===== src/rtl/branch_redirect_ctrl.sv =====
// Execute-stage branch redirect controller.
// Resolves the control-flow instruction in EX against its fetch prediction,
// holds EX while operands are still forwarding-pending, issues a registered
// valid/ready redirect to fetch, pulses the front-end flush, flags misaligned
// taken targets and keeps branch/mispredict statistics.
module branch_redirect_ctrl #(
  parameter int P_CNT_W  = 32,
  parameter int P_IALIGN = 4
) (
  input  logic               i_clk,
  input  logic               i_rst_n,
  input  logic               i_exValid_1,
  input  logic               i_exIsCtrl_1,
  input  logic               i_opndReady_1,
  input  logic [31:0]        i_exPC_32,
  input  logic               i_isBranch_1,
  input  logic [31:0]        i_branchPC_32,
  input  logic               i_predTaken_1,
  input  logic [31:0]        i_predPC_32,
  input  logic               i_redirectReady_1,
  input  logic               i_flushExt_1,
  output logic               o_stallEX_1,
  output logic               o_flush_1,
  output logic               o_redirectValid_1,
  output logic [31:0]        o_redirectPC_32,
  output logic               o_misalignExc_1,
  output logic [31:0]        o_excPC_32,
  output logic [P_CNT_W-1:0] o_branchCnt_W,
  output logic [P_CNT_W-1:0] o_mispredCnt_W
);

  typedef enum logic [1:0] {
    S_IDLE      = 2'd0,
    S_WAIT_OPND = 2'd1,
    S_REDIRECT  = 2'd2
  } state_e;

  state_e               state_q, state_d;
  logic                 redirect_valid_q, redirect_valid_d;
  logic [31:0]          redirect_pc_q, redirect_pc_d;
  logic                 flush_q, flush_d;
  logic                 misalign_q, misalign_d;
  logic [31:0]          exc_pc_q, exc_pc_d;
  logic [P_CNT_W-1:0]   branch_cnt_q, branch_cnt_d;
  logic [P_CNT_W-1:0]   mispred_cnt_q, mispred_cnt_d;

  logic                 ctrl_in_ex;
  logic [31:0]          actual_pc;
  logic                 mispredict;
  logic                 target_unaligned;
  logic                 misaligned;

  // Resolve-time comparisons of the branch unit result against the prediction.
  assign ctrl_in_ex       = i_exValid_1 & i_exIsCtrl_1;
  assign actual_pc        = i_isBranch_1 ? i_branchPC_32 : (i_exPC_32 + 32'd4);
  assign mispredict       = (i_isBranch_1 != i_predTaken_1) |
                            (i_isBranch_1 & i_predTaken_1 & (i_branchPC_32 != i_predPC_32));
  assign target_unaligned = (P_IALIGN == 2) ? i_branchPC_32[0] : (|i_branchPC_32[1:0]);
  assign misaligned       = i_isBranch_1 & target_unaligned;

  // Stall is combinational so EX is held in the same cycle operands are late.
  assign o_stallEX_1 = ((state_q == S_WAIT_OPND) & ~i_opndReady_1) |
                       ((state_q == S_IDLE) & ctrl_in_ex & ~i_opndReady_1) |
                       (state_q == S_REDIRECT);

  // Next-state, redirect/exception launch and counter update.
  always_comb begin
    // NOTE: every variable gets a default first so no path leaves one unassigned (no latch).
    state_d          = state_q;
    redirect_valid_d = redirect_valid_q;
    redirect_pc_d    = redirect_pc_q;
    flush_d          = 1'b0;
    misalign_d       = 1'b0;
    exc_pc_d         = exc_pc_q;
    branch_cnt_d     = branch_cnt_q;
    mispred_cnt_d    = mispred_cnt_q;

    if (i_flushExt_1) begin
      // A later-stage flush wins over everything, including a same-cycle resolve.
      state_d          = S_IDLE;
      redirect_valid_d = 1'b0;
    end else begin
      unique case (state_q)
        S_IDLE, S_WAIT_OPND: begin
          if (ctrl_in_ex && i_opndReady_1) begin
            branch_cnt_d = branch_cnt_q + P_CNT_W'(1);
            state_d      = S_IDLE;
            if (misaligned) begin
              misalign_d    = 1'b1;
              exc_pc_d      = i_exPC_32;
              flush_d       = 1'b1;
              mispred_cnt_d = mispred_cnt_q + P_CNT_W'(1);
            end else if (mispredict) begin
              redirect_valid_d = 1'b1;
              redirect_pc_d    = actual_pc;
              flush_d          = 1'b1;
              mispred_cnt_d    = mispred_cnt_q + P_CNT_W'(1);
              state_d          = S_REDIRECT;
            end
          end else if (ctrl_in_ex) begin
            state_d = S_WAIT_OPND;
          end else begin
            // Instruction left EX (or is not control flow): abandon without counting.
            state_d = S_IDLE;
          end
        end
        S_REDIRECT: begin
          if (i_redirectReady_1) begin
            redirect_valid_d = 1'b0;
            state_d          = S_IDLE;
          end
        end
        default: begin
          state_d          = S_IDLE;
          redirect_valid_d = 1'b0;
        end
      endcase
    end
  end

  // State and registered outputs.
  always_ff @(posedge i_clk or negedge i_rst_n) begin
    if (!i_rst_n) begin
      state_q          <= S_IDLE;
      redirect_valid_q <= 1'b0;
      redirect_pc_q    <= 32'd0;
      flush_q          <= 1'b0;
      misalign_q       <= 1'b0;
      exc_pc_q         <= 32'd0;
      branch_cnt_q     <= '0;
      mispred_cnt_q    <= '0;
    end else begin
      // NOTE: non-blocking assignments so all flops update together from pre-edge values.
      state_q          <= state_d;
      redirect_valid_q <= redirect_valid_d;
      redirect_pc_q    <= redirect_pc_d;
      flush_q          <= flush_d;
      misalign_q       <= misalign_d;
      exc_pc_q         <= exc_pc_d;
      branch_cnt_q     <= branch_cnt_d;
      mispred_cnt_q    <= mispred_cnt_d;
    end
  end

  assign o_flush_1         = flush_q;
  assign o_redirectValid_1 = redirect_valid_q;
  assign o_redirectPC_32   = redirect_pc_q;
  assign o_misalignExc_1   = misalign_q;
  assign o_excPC_32        = exc_pc_q;
  assign o_branchCnt_W     = branch_cnt_q;
  assign o_mispredCnt_W    = mispred_cnt_q;

endmodule


===== config.mk =====
export PLATFORM = asap7
export DESIGN_NAME = branch_redirect_ctrl
export DESIGN_NICKNAME = d
export VERILOG_FILES = /design/src/rtl/branch_redirect_ctrl.sv
export SDC_FILE = /design/constraint.sdc
export NUM_CORES = 1
export LEC_CHECK = 0
export ABC_AREA = 1
export BUFFER_PORTS_ARGS = -buffer_cell BUFx2_ASAP7_75t_R
export CAP_MARGIN = 5
export CELL_PAD_IN_SITES_DETAIL_PLACEMENT = 1
export CELL_PAD_IN_SITES_GLOBAL_PLACEMENT = 2
export CORE_MARGIN = 1
export CORE_UTILIZATION = 35
export CORNER = WC
export CTS_CLUSTER_SIZE = 8
export DETAILED_ROUTE_END_ITERATION = 7
export GPL_TIMING_DRIVEN = 0
export PLACE_DENSITY_LB_ADDON = 0.1
export SYNTH_ARGS = -nofsm -noshare
export SYNTH_HDL_FRONTEND = slang
export SYNTH_SLANG_ARGS = --single-unit

===== constraint.sdc =====
# times in ps, capacitances in fF
create_clock -name i_clk -period 640 [get_ports i_clk]
set_input_delay 32 -clock i_clk [delete_from_list [all_inputs] [get_ports i_clk]]
set_output_delay 32 -clock i_clk [all_outputs]
set_load 3 [all_outputs]

-- Yosys cells after proc, flatten, opt, wreduce, memory -nomap -nowiden
Cells that the tools add are included.
- add/subtract/negate cells: 3
- eq/ne operators: 8
- multiplexer cells: 25
- bitwise operators: 13
- reductions and logical operators: 10
- operator list (operator ; number):
    2-to-1 mux 32 bit ; 3
    adder 32 x 1 -> 32 bit (second input constant) ; 2
    adder 32 x 3 -> 32 bit (second input constant) ; 1
    != test 32 bit ; 1
    2-to-1 mux 1 bit ; 15
    != test 3 bit (second input constant) ; 4
    AND reduction 4 bit ; 3
    2-to-1 mux 2 bit ; 5
    bitwise AND 1 bit ; 7
    AND reduction 5 bit ; 1
    one-hot mux 2 bit (2 select lines) ; 1
    OR reduction 2 bit ; 2
    NOT 1 bit ; 3
    OR 1 bit ; 3
    AND reduction 3 bit ; 1
    equality test 2 x 1 -> 1 bit (second input constant) ; 1
    equality test 2 bit (second input constant) ; 1
    logical NOT 2 bit ; 1
    one-hot mux 1 bit (2 select lines) ; 1
    nonzero test 2 bit ; 1
    logical AND 1 bit ; 1
    != test 1 bit ; 1
- register bits after elaboration: 133
- input port bits: 105
- output and inout bits: 132
- logic and storage cells: 67

-- Longest topological paths before layout
Gate-level depths: netlist (run 1).
- depth after elaboration: 8
- mapped depth: 11
- depth with buffers taken out: 11

-- Worst setup path after synthesis (run 1)
OpenSTA, ideal clock, no wires.
- path kind: register to register
- from: reg mispred_cnt_q[0], in the netlist o_mispredCnt_W[0]
- to: reg mispred_cnt_q[27], in the netlist o_mispredCnt_W[27]
- setup time: 39.2 ps
- arrival: 452.8 ps
- path slack: 148.0 ps
- cell stages (with the launch flop): 10
- path buffers: 0
- clock period less this slack: 492.0 ps
- cells stage by stage: DFFASRHQNx1 -> NOR2x1 -> NAND2x1 -> NOR2x1 -> NAND3x1 -> NOR2x1 -> AND3x1 -> AND3x1 -> NOR2x1 -> OAI21x1
- cells in the longest elaborated chain, start to end: 3
- ends and longest elaborated chain (element ; line ; source):
    from (decl) ; 45 ; logic [P_CNT_W-1:0] mispred_cnt_q, mispred_cnt_d;
    from (signal assigned) ; 141 ; mispred_cnt_q <= mispred_cnt_d;
    adder 32 x 1 -> 32 bit (*) ; 92, 97 ;
    2-to-1 mux 32 bit ; 93 ; end else if (mispredict) begin
    2-to-1 mux 32 bit (*) ; 88 ; if (misaligned) begin
Mark *: on every way between the ends. The rest lies on a longest branch, timed or not. The select of a mux whose other input is x is not followed.
A chain may end at the register's enable or synchronous reset.

-- Worst setup path in the final report (run 1)
- from: reg state_q[1]
- to: reg redirect_pc_q[23], in the netlist o_redirectPC_32[23]
- cells in the longest elaborated chain, start to end: 3
- elaborated cells between the ends (all ways): 4
- classes of those cells: eq/ne: 1; reduce/logical: 3
- ends and longest elaborated chain (element ; line ; source):
    from (decl) ; 38 ; state_e state_q, state_d;
    from (signal assigned) ; 134 ; state_q <= state_d;
    equality test 2 x 1 -> 1 bit or logical NOT 2 bit (tied branches) ; 83 ; unique case (state_q)
    OR reduction 2 bit (*) ; 83 ;
    AND reduction 5 bit (no source line) (*) ; n/a ;
    to (signal assigned) ; 136 ; redirect_pc_q <= redirect_pc_d;
    to (decl) ; 40 ; logic [31:0] redirect_pc_q, redirect_pc_d;
Mark *: on every way between the ends. The rest lies on a longest branch, timed or not.

==> results of run 1 <==
cell families after synthesis:
family | Yosys count | share of synthesized area [%]
AO/OA/AOI/OAI | 169 | 13.93
buffers and inverters | 204 | 7.586
flip-flops | 133 | 38.69
other | 1 | 0.03357
AND/OR/NAND/NOR | 386 | 27.57
XOR/XNOR | 99 | 12.19
layout make-up:
cell class | instances | area share, %
Clock buffer | 28 | 2.947
Multi-Input combinational cell | 654 | 39.61
Tie cell | 133 | 3.294
Timing Repair Buffer | 411 | 17.46
Tap cell | 142 | 2.345
Clock inverter | 4 | 0.1899
Inverter | 175 | 4.343
Buffer | 29 | 1.255
Sequential cell | 133 | 28.55
worst paths after layout:
| path | from | end | slack, ps | cells past startpoint |
|---|---|---|---|---|
| setup / recovery | state_q[1]$_DFFE_PN0P_ | o_redirectPC_32[23]$_DFFE_PN0P_ | 68 | 10 |
| hold / removal | i_predTaken_1 | o_flush_1$_DFF_PN0_ | 10 | 6 |
| setup reg to reg | state_q[1]$_DFFE_PN0P_ | o_redirectPC_32[23]$_DFFE_PN0P_ | 68 | 10 |
| hold reg to reg | o_branchCnt_W[9]$_DFFE_PN0P_ | o_branchCnt_W[9]$_DFFE_PN0P_ | 84 | 1 |
| max in group asynchronous | i_rst_n | o_excPC_32[26]$_DFFE_PN0P_ | 459 | 7 |
| min in group asynchronous | i_rst_n | o_mispredCnt_W[14]$_DFFE_PN0P_ | 41 | 6 |
routing by layer:
layer / up-vias / wire [µm] / global-route usage, %
M5: 2 / 188 / 3.605
M2: 5901 / 1448 / 21.39
M4: 159 / 229 / 3.369
M7: - / 0 / 0
M6: 2 / 0 / 0
M3: 430 / 1836 / 21.12
M1: 4096 / - / -
per-stage QoR:
| stage | instances | power (W) | worst slack [ps] |
|---|---|---|---|
| finish | 1709 | 0.0007222 | 68.19 |
| global route | 1709 | 0.0007528 | 34.35 |
| CTS | 1708 | 0.0007294 | 61.14 |
| detailed placement | 1503 | 0.0004983 | 79.38 |
| global placement | 1501 | 0.0004954 | 82.63 |
| floorplan | 1124 | 0.0004129 | 148.0 |
layout by cell type (no fill, tap or decap), types with 4 or more instances in the layout:
cell         count
OA21x2          11
OR3x1           14
AND4x1           8
NOR3x1           6
TIEHIx1        133
AND3x1          72
NOR2x1          94
BUFx3            7
AOI21x1         22
NAND3x1         18
NAND2x1        126
OR4x1            4
XOR2x2          89
BUFx2          431
XNOR2x2         10
DFFASRHQNx1    133
OAI21x1         73
AO21x1          55
INVx1          174
AOI22x1          7
BUFx10          20
BUFx8            5
AND2x2          35
power breakdown:
group / internal (W) / leakage [nW] / switching [W] / total (W)
clock network: 0.000132 / 110 / 0.0000798 / 0.000212
logic: 0.000125 / 1490 / 0.000157 / 0.000283
registers: 0.000205 / 290 / 0.0000227 / 0.000228
worst max-delay path, delay by kind of cell, from the launching register on:
family	cells	cell delay [ps]
compound gates	2	111
simple gates	3	125
buf+inv	5	207
flops	1	92
registers in the layout (all words and copies together) (netlist names):
register,flops
o_redirectValid_1,1
o_branchCnt_W,32
o_mispredCnt_W,32
state_q,2
o_misalignExc_1,1
o_excPC_32,32
o_redirectPC_32,32
o_flush_1,1
==> run metrics, run 1 <==
WP data required 734 ps; Layout area overhead 35.53%; Max Fclk 1.749 GHz; register area share after synthesis 38.69%; Max-cap violations 0; via count 10,590; clock transition at the registers of the reported paths 23 ps; PwrDens 4089 mW/mm²; Post-DP Area 158.3 µm²; height of the die 21.29 µm; global-route usage over all layers 10.13%; Startpoint Class flip-flop; drt pass-1 iters 4; relative slew slack 57.22%; clock skew 7.478 ps; flops & latches, synth 133; final WL 3.704 mm; CP max-delay cell DFFASRHQNx1; most numerous cell in the Yosys netlist INVx1; cell leakage power 1894 nW; Final HPWL DP 2.857 mm; Die Area 453.4 µm²; final instance area 176.6 µm²; Main synth FF type DFFASRHQNx1; clk buf depth 2; htree depth 4; global-route wire length before repair 5.709 mm; worst-margin pin slew 136.9 ps; TritonCTS clock tree built; critical path class flip-flop to flip-flop; core box area 368.5 µm²; maximum vdd drop 1.561 mV; Tmin final 571.8 ps; number of global-route vias before repair 10,700; top cells by area, synth DFFASRHQNx1, XOR2x2, NAND2x1; Post-CTS Setup Bufs 0; Reg area 50.42 µm²; Residual DRC 0; final setup TNS 0 ps; Synth top area share 38.69%; final hold viol count 0; CTS Root Cell BUFx4; Initial Util 35.36%; Crit. End Element flip-flop; vias per std cell 6.197; Layout Nets 1,659; library cells used by synthesis 28; largest net degree at the start of global routing 51; crit-path cells INVx1 -> NOR2x1 -> INVx1 -> NOR2x1 -> INVx2 -> AOI21x1 -> NAND2x2 -> BUFx2 -> OAI21x1 -> BUFx2; synthesized cell area 130.3 µm²; remaining antenna violation count 0; Cells after Synth 992; standard-cell row count 71; Post-synth top cells INVx1, DFFASRHQNx1, NAND2x1; Hold WC Path Type input pin to flip-flop; area of the multi-input gates 69.95 µm²; crit share post-route 89.34%; clk sink count 133; grt ovf 0; Port Buffers 235; Filler cells 2,705; GP Congestion 0.5709; Finished Core Util 47.92%; outcome finished, final reports clean; Inserted Clock Buffers 17; Ant. Diodes 0; Yosys warnings 1; Final setup viols 0; Fin Hold WS 9.622 ps; syn avg cell area 0.1314 µm²; WL per Instance 2.167 µm; drt first-iter violations 147; Die W 21.29 µm; share of layout cells above drive strength 1 39.82%; WP data arrival 666 ps; later-pin clock latency in the skew report 127 ps; Max Slew Vio Count 0; Synth area leader DFFASRHQNx1; IO Count 237; worst-path fanout max 10; CP max stage delay 92 ps; CTS hold repair buffers 173; async set-reset flop share out of synthesis 100.0%; RSZ-0062 raised after global routing no
No activity file was read; power rests on OpenSTA's default activity.
==> run 2, diff against run 1 <==
Settings changed: PLACE_DENSITY set to 0.9, PLACE_DENSITY_LB_ADDON 0.1 to unset.
==> run 2 against run 1 <==
Combinational power is essentially flat. Total power shrank 1.2%. Sequential power is essentially flat. Critical path depth is the same. Sequential share of layout area grew 0.12 points. Register-to-register slack lost 17 ps. Final cell count shrank 0.29%. Wire length grew 2.3%.
==> run metrics, run 2 (synthesized netlist as in run 1, its figures left out) <==
global-route usage over all layers 10.22%; Final setup viols 0; final instance area 175.9 µm²; Die W 21.29 µm; PwrDens 4059 mW/mm²; NetSw 0.0002660 W; switch share 37.27%; global-route wire length before repair 5.825 mm; core box area 368.5 µm²; commonest non-fill, non-tap cell in the layout BUFx2; Initial Util 35.36%; Post-DP Area 158.3 µm²; worst reg2reg path depth 10; clock share of power 28.2%; drt pass-1 iters 3; clock skew 7.447 ps; WP data required 733 ps; drt first-iter violations 159; height of the die 21.29 µm; worst-margin pin slew 224.3 ps; share of layout cells above drive strength 1 39.63%; WL per Instance 2.224 µm; CP max stage delay 97 ps; clock transition at the registers of the reported paths 24 ps; vias per std cell 6.300; combinational power share 39.8%; Hold WC Path Type input pin to flip-flop; CP max-delay cell DFFASRHQNx1; final hold viol count 0; Layout area overhead 34.97%; TritonCTS clock tree built; Inserted Clock Buffers 17; maximum vdd drop 1.363 mV; htree depth 4; later-pin clock latency in the skew report 127 ps; most frequent cells in the layout BUFx2, INVx1, DFFASRHQNx1, TIEHIx1, NAND2x1; largest net degree at the start of global routing 52; cell leakage power 1880 nW; Startpoint Class flip-flop; CTS Root Cell BUFx4; critical path class flip-flop to flip-flop; clk buf depth 2; Pint 0.0004459 W; WP data arrival 682 ps; outcome finished, final reports clean; RSZ-0062 raised after global routing no; final setup TNS 0 ps; remaining antenna violation count 0; Reg power frac 31.9%; Max Fclk 1.698 GHz; Ant. Diodes 0; Port Buffers 235; Die Area 453.4 µm²; total chip power 0.0007138 W; worst-path fanout max 10; IO Count 237; final WL 3.790 mm; Max Slew Vio Count 0; clk sink count 133; relative slew slack 29.91%; via count 10,740; cell total after placement 1,503; cts repair resizes 0; Layout Nets 1,654; crit-path cells INVx1 -> NOR2x1 -> INVx1 -> NOR2x1 -> INVx2 -> AOI21x1 -> NAND2x2 -> BUFx2 -> OAI21x1 -> BUFx2; Final HPWL DP 2.835 mm; Crit. End Element flip-flop; grt ovf 0; Max-cap violations 0; GP Congestion 0.5697; Min-Delay Path Depth 5; Tmin final 588.8 ps; Residual DRC 0; number of global-route vias before repair 10,820; standard-cell row count 71; crit share post-route 92.00%; fin cells 1,704
run 2: cell types whose count changed in the layout (fill, tap and decap cells not counted), sizes merged:
cell  delta
INV      +5
BUF     -10
run 2: timing repair:
action	CTS	global route
hold buffers	169	0
endpoints found under the hold margin	201	0
setup buffers	0	0
run 2: cell type report:
type                       count  area, µm²
timing repair buffer         406      30.40
tap                          142      4.141
inverter                     175      7.669
multi-input combinational    654      69.95
clock buffer                  23      4.447
sequential                   133      50.42
fill                        2662      192.7
clock inverter                 9     0.8019
buffer                        29      2.216
tie                          133      5.817
run 2: path summary, 6_finish.rpt:
path	start	endpoint	slack [ps]
worst max-delay path	state_q[1]$_DFFE_PN0P_	o_redirectPC_32[16]$_DFFE_PN0P_	51
worst min-delay path	i_isBranch_1	o_flush_1$_DFF_PN0_	10
worst max register to register	state_q[1]$_DFFE_PN0P_	o_redirectPC_32[16]$_DFFE_PN0P_	51
worst min register to register	o_branchCnt_W[9]$_DFFE_PN0P_	o_branchCnt_W[9]$_DFFE_PN0P_	85
max in group asynchronous	i_rst_n	o_excPC_32[13]$_DFFE_PN0P_	535
min in group asynchronous	i_rst_n	o_branchCnt_W[24]$_DFFE_PN0P_	40
run 2: power by group through the flow:
| stage | sequential [W] | clock [W] | combinational, W |
|---|---|---|---|
| final | 0.000228 | 0.000202 | 0.000284 |
| after global routing | 0.000230 | 0.000211 | 0.000300 |
| after CTS | 0.000228 | 0.000205 | 0.000286 |
| after detailed placement | 0.000231 | 0 | 0.000268 |
| after global placement | 0.000231 | 0 | 0.000264 |
| after floorplan | 0.000228 | 0 | 0.000185 |
run 2: metal layers:
metal / track usage, % / up-vias / wire length (µm)
M1: - / 4086 / -
M2: 20.80 / 5861 / 1348
M3: 21.66 / 618 / 1909
M4: 4.230 / 166 / 369
M5: 3.197 / 2 / 164
M6: 0 / 2 / 0
M7: 0 / - / 0
run 2: per-stage QoR:
| step | worst slack [ps] | hold WS (ps) | util [%] |
|---|---|---|---|
| global placement | 61.71 | 72.75 | 42.70 |
| detailed placement | 59.40 | 45.19 | 42.95 |
| global route | 9.520 | 1.490 | 47.72 |
| finish | 51.19 | 9.597 | 47.72 |
| floorplan | 148.0 | 3.752 | - |
| CTS | 36.97 | 1.858 | 47.72 |
run 2: worst max-delay path: cells and delay by family (launching register included):
family | cells | cell delay, ps
flip-flops | 1 | 97
AO/OA/AOI/OAI | 2 | 109
buffers and inverters | 5 | 211
AND/OR/NAND/NOR | 3 | 133
==> run 3, diff against run 2 <==
Settings changed: RECOVER_POWER set to 50.
==> run 3 against run 2 <==
The flow now finishes with violations (slew limit). Die area stayed put. Sequential power is essentially flat. Cell area is 0.46% lower. Hold slack got worse by 0.056 ps.
==> run metrics, run 3 (synthesized netlist as in run 1, its figures left out) <==
outcome finished, violations left; violated checks slew limit; relative slew slack -18.60%; standard-cell row count 71; height of the die 21.29 µm; final hold viol count 0; worst-margin pin slew 379.5 ps; fin cells 1,704; global-route wire length before repair 5.825 mm; share of layout cells above drive strength 1 39.63%; Layout area overhead 34.35%; Port Buffers 235; number of global-route vias before repair 10,820; commonest non-fill, non-tap cell in the layout BUFx2; M3 WL 1.909 mm; Filler cells 2,664; Final HPWL DP 2.835 mm; Hold WC Path Type input pin to flip-flop; cts repair resizes 0; htree depth 4; Max Slew Vio Count 103; wl on M2 1.346 mm; CP max stage delay 97 ps; Die Area 453.4 µm²; cell leakage power 1860 nW; clk sink count 133; Max Fclk 1.698 GHz; Ant. Diodes 0; crit-path cells INVx1 -> NOR2x1 -> INVx1 -> NOR2x1 -> INVx2 -> AOI21x1 -> NAND2x2 -> BUFx2 -> OAI21x1 -> BUFx2; Die W 21.29 µm; final setup TNS 0 ps; worst-path fanout max 10; WP data arrival 682 ps; CP max-delay cell DFFASRHQNx1; Fin Hold WS 9.541 ps; core box area 368.5 µm²; drt first-iter violations 159; RSZ-0062 raised after global routing no; Post-CTS Setup Bufs 0; CTS Root Cell BUFx4; area of the multi-input gates 69.95 µm²; Crit. End Element flip-flop; critical path class flip-flop to flip-flop; Final setup viols 0; later-pin clock latency in the skew report 127 ps; Residual DRC 0; Worst Slack Setup Final 51.04 ps; final WL 3.790 mm; dpl ws 59.40 ps; GP Congestion 0.5697; TritonCTS clock tree built; largest net degree at the start of global routing 52; drt pass-1 iters 3; WL per Instance 2.224 µm; Layout Nets 1,654; WP data required 733 ps; critical path's top delay family buffers and inverters; most frequent cells in the layout BUFx2, INVx1, DFFASRHQNx1, TIEHIx1, NAND2x1; maximum vdd drop 1.363 mV; vias per std cell 6.303; Startpoint Class flip-flop; clk buf depth 2; Max-cap violations 0; remaining antenna violation count 0; IO Count 237; global-route usage over all layers 10.22%; cell total after placement 1,503; WL M4 369 µm; Tmin final 589.0 ps; PwrDens 4070 mW/mm²; crit share post-route 92.03%; Reg area 50.42 µm²; clock skew 7.447 ps; clock transition at the registers of the reported paths 24 ps; WP buf/inv 5; via count 10,740; Initial Util 35.36%; grt ovf 0; Inserted Clock Buffers 17
## run 3: cell types whose count changed in the layout (fill, tap and decap cells not counted)
cell | previous run | this run
BUFx2 | 425 | 428
BUFx24 | 2 | 0
BUFx6f | 1 | 0
## run 3: report_power, final
group | leakage (nW) | switching, W | total, W | internal [W]
clock network | 103 | 0.0000842 | 0.000202 | 0.000117
registers | 290 | 0.0000231 | 0.000228 | 0.000205
logic | 1470 | 0.000159 | 0.000283 | 0.000123
## run 3: repair_timing
item	4_1_cts	5_1_grt
hold buffers	169	0
endpoints found under the hold margin	201	0
endpoints found under the setup margin	0	0
## run 3: final timing paths
| path | slack (ps) | from | end | cells after the start |
|---|---|---|---|---|
| worst max register to register | 51 | state_q[1]$_DFFE_PN0P_ | o_redirectPC_32[16]$_DFFE_PN0P_ | 10 |
| max in group asynchronous | 434 | i_rst_n | o_excPC_32[13]$_DFFE_PN0P_ | 6 |
| min in group asynchronous | 44 | i_rst_n | o_mispredCnt_W[25]$_DFFE_PN0P_ | 5 |
| worst min-delay path | 10 | i_isBranch_1 | o_flush_1$_DFF_PN0_ | 5 |
| worst max-delay path | 51 | state_q[1]$_DFFE_PN0P_ | o_redirectPC_32[16]$_DFFE_PN0P_ | 10 |
| worst min register to register | 85 | o_branchCnt_W[9]$_DFFE_PN0P_ | o_branchCnt_W[9]$_DFFE_PN0P_ | 1 |
## run 3: cell type report
class	instances	share of cell area [%]
tie cells	133	3.323
inverters	175	4.381
clock buffers	23	2.540
well taps	142	2.365
repair buffers	406	16.91
plain buffers	29	1.266
clock inverters	9	0.4581
multi-input cells	654	39.96
flip-flops and latches	133	28.80
## run 3: per-layer routing
layer  share of wire (%)  GRT usage [%]
M5                   4.3          3.197
M2                    36          20.80
M3                    50          21.66
M7                     0              0
M6                     0              0
M4                   9.7          4.230
## run 3: metrics by stage
stage	cell area (µm²)	util, %	total power (W)
detailed placement	158.3	42.95	0.0004990
finish	175.1	47.50	0.0007126
CTS	175.9	47.72	0.0007193
global placement	157.3	42.70	0.0004947
global route	175.1	47.50	0.0007405
floorplan	136.1	-	0.0004129
## run 3: worst reg2reg max path: cells and delay by family, from the launching register on
kind / cells / stage delay [ps]
DFF: 1 / 97
AOI/OAI and AO/OA: 2 / 112
buffers and inverters: 5 / 213
and+or+nand+nor: 3 / 134
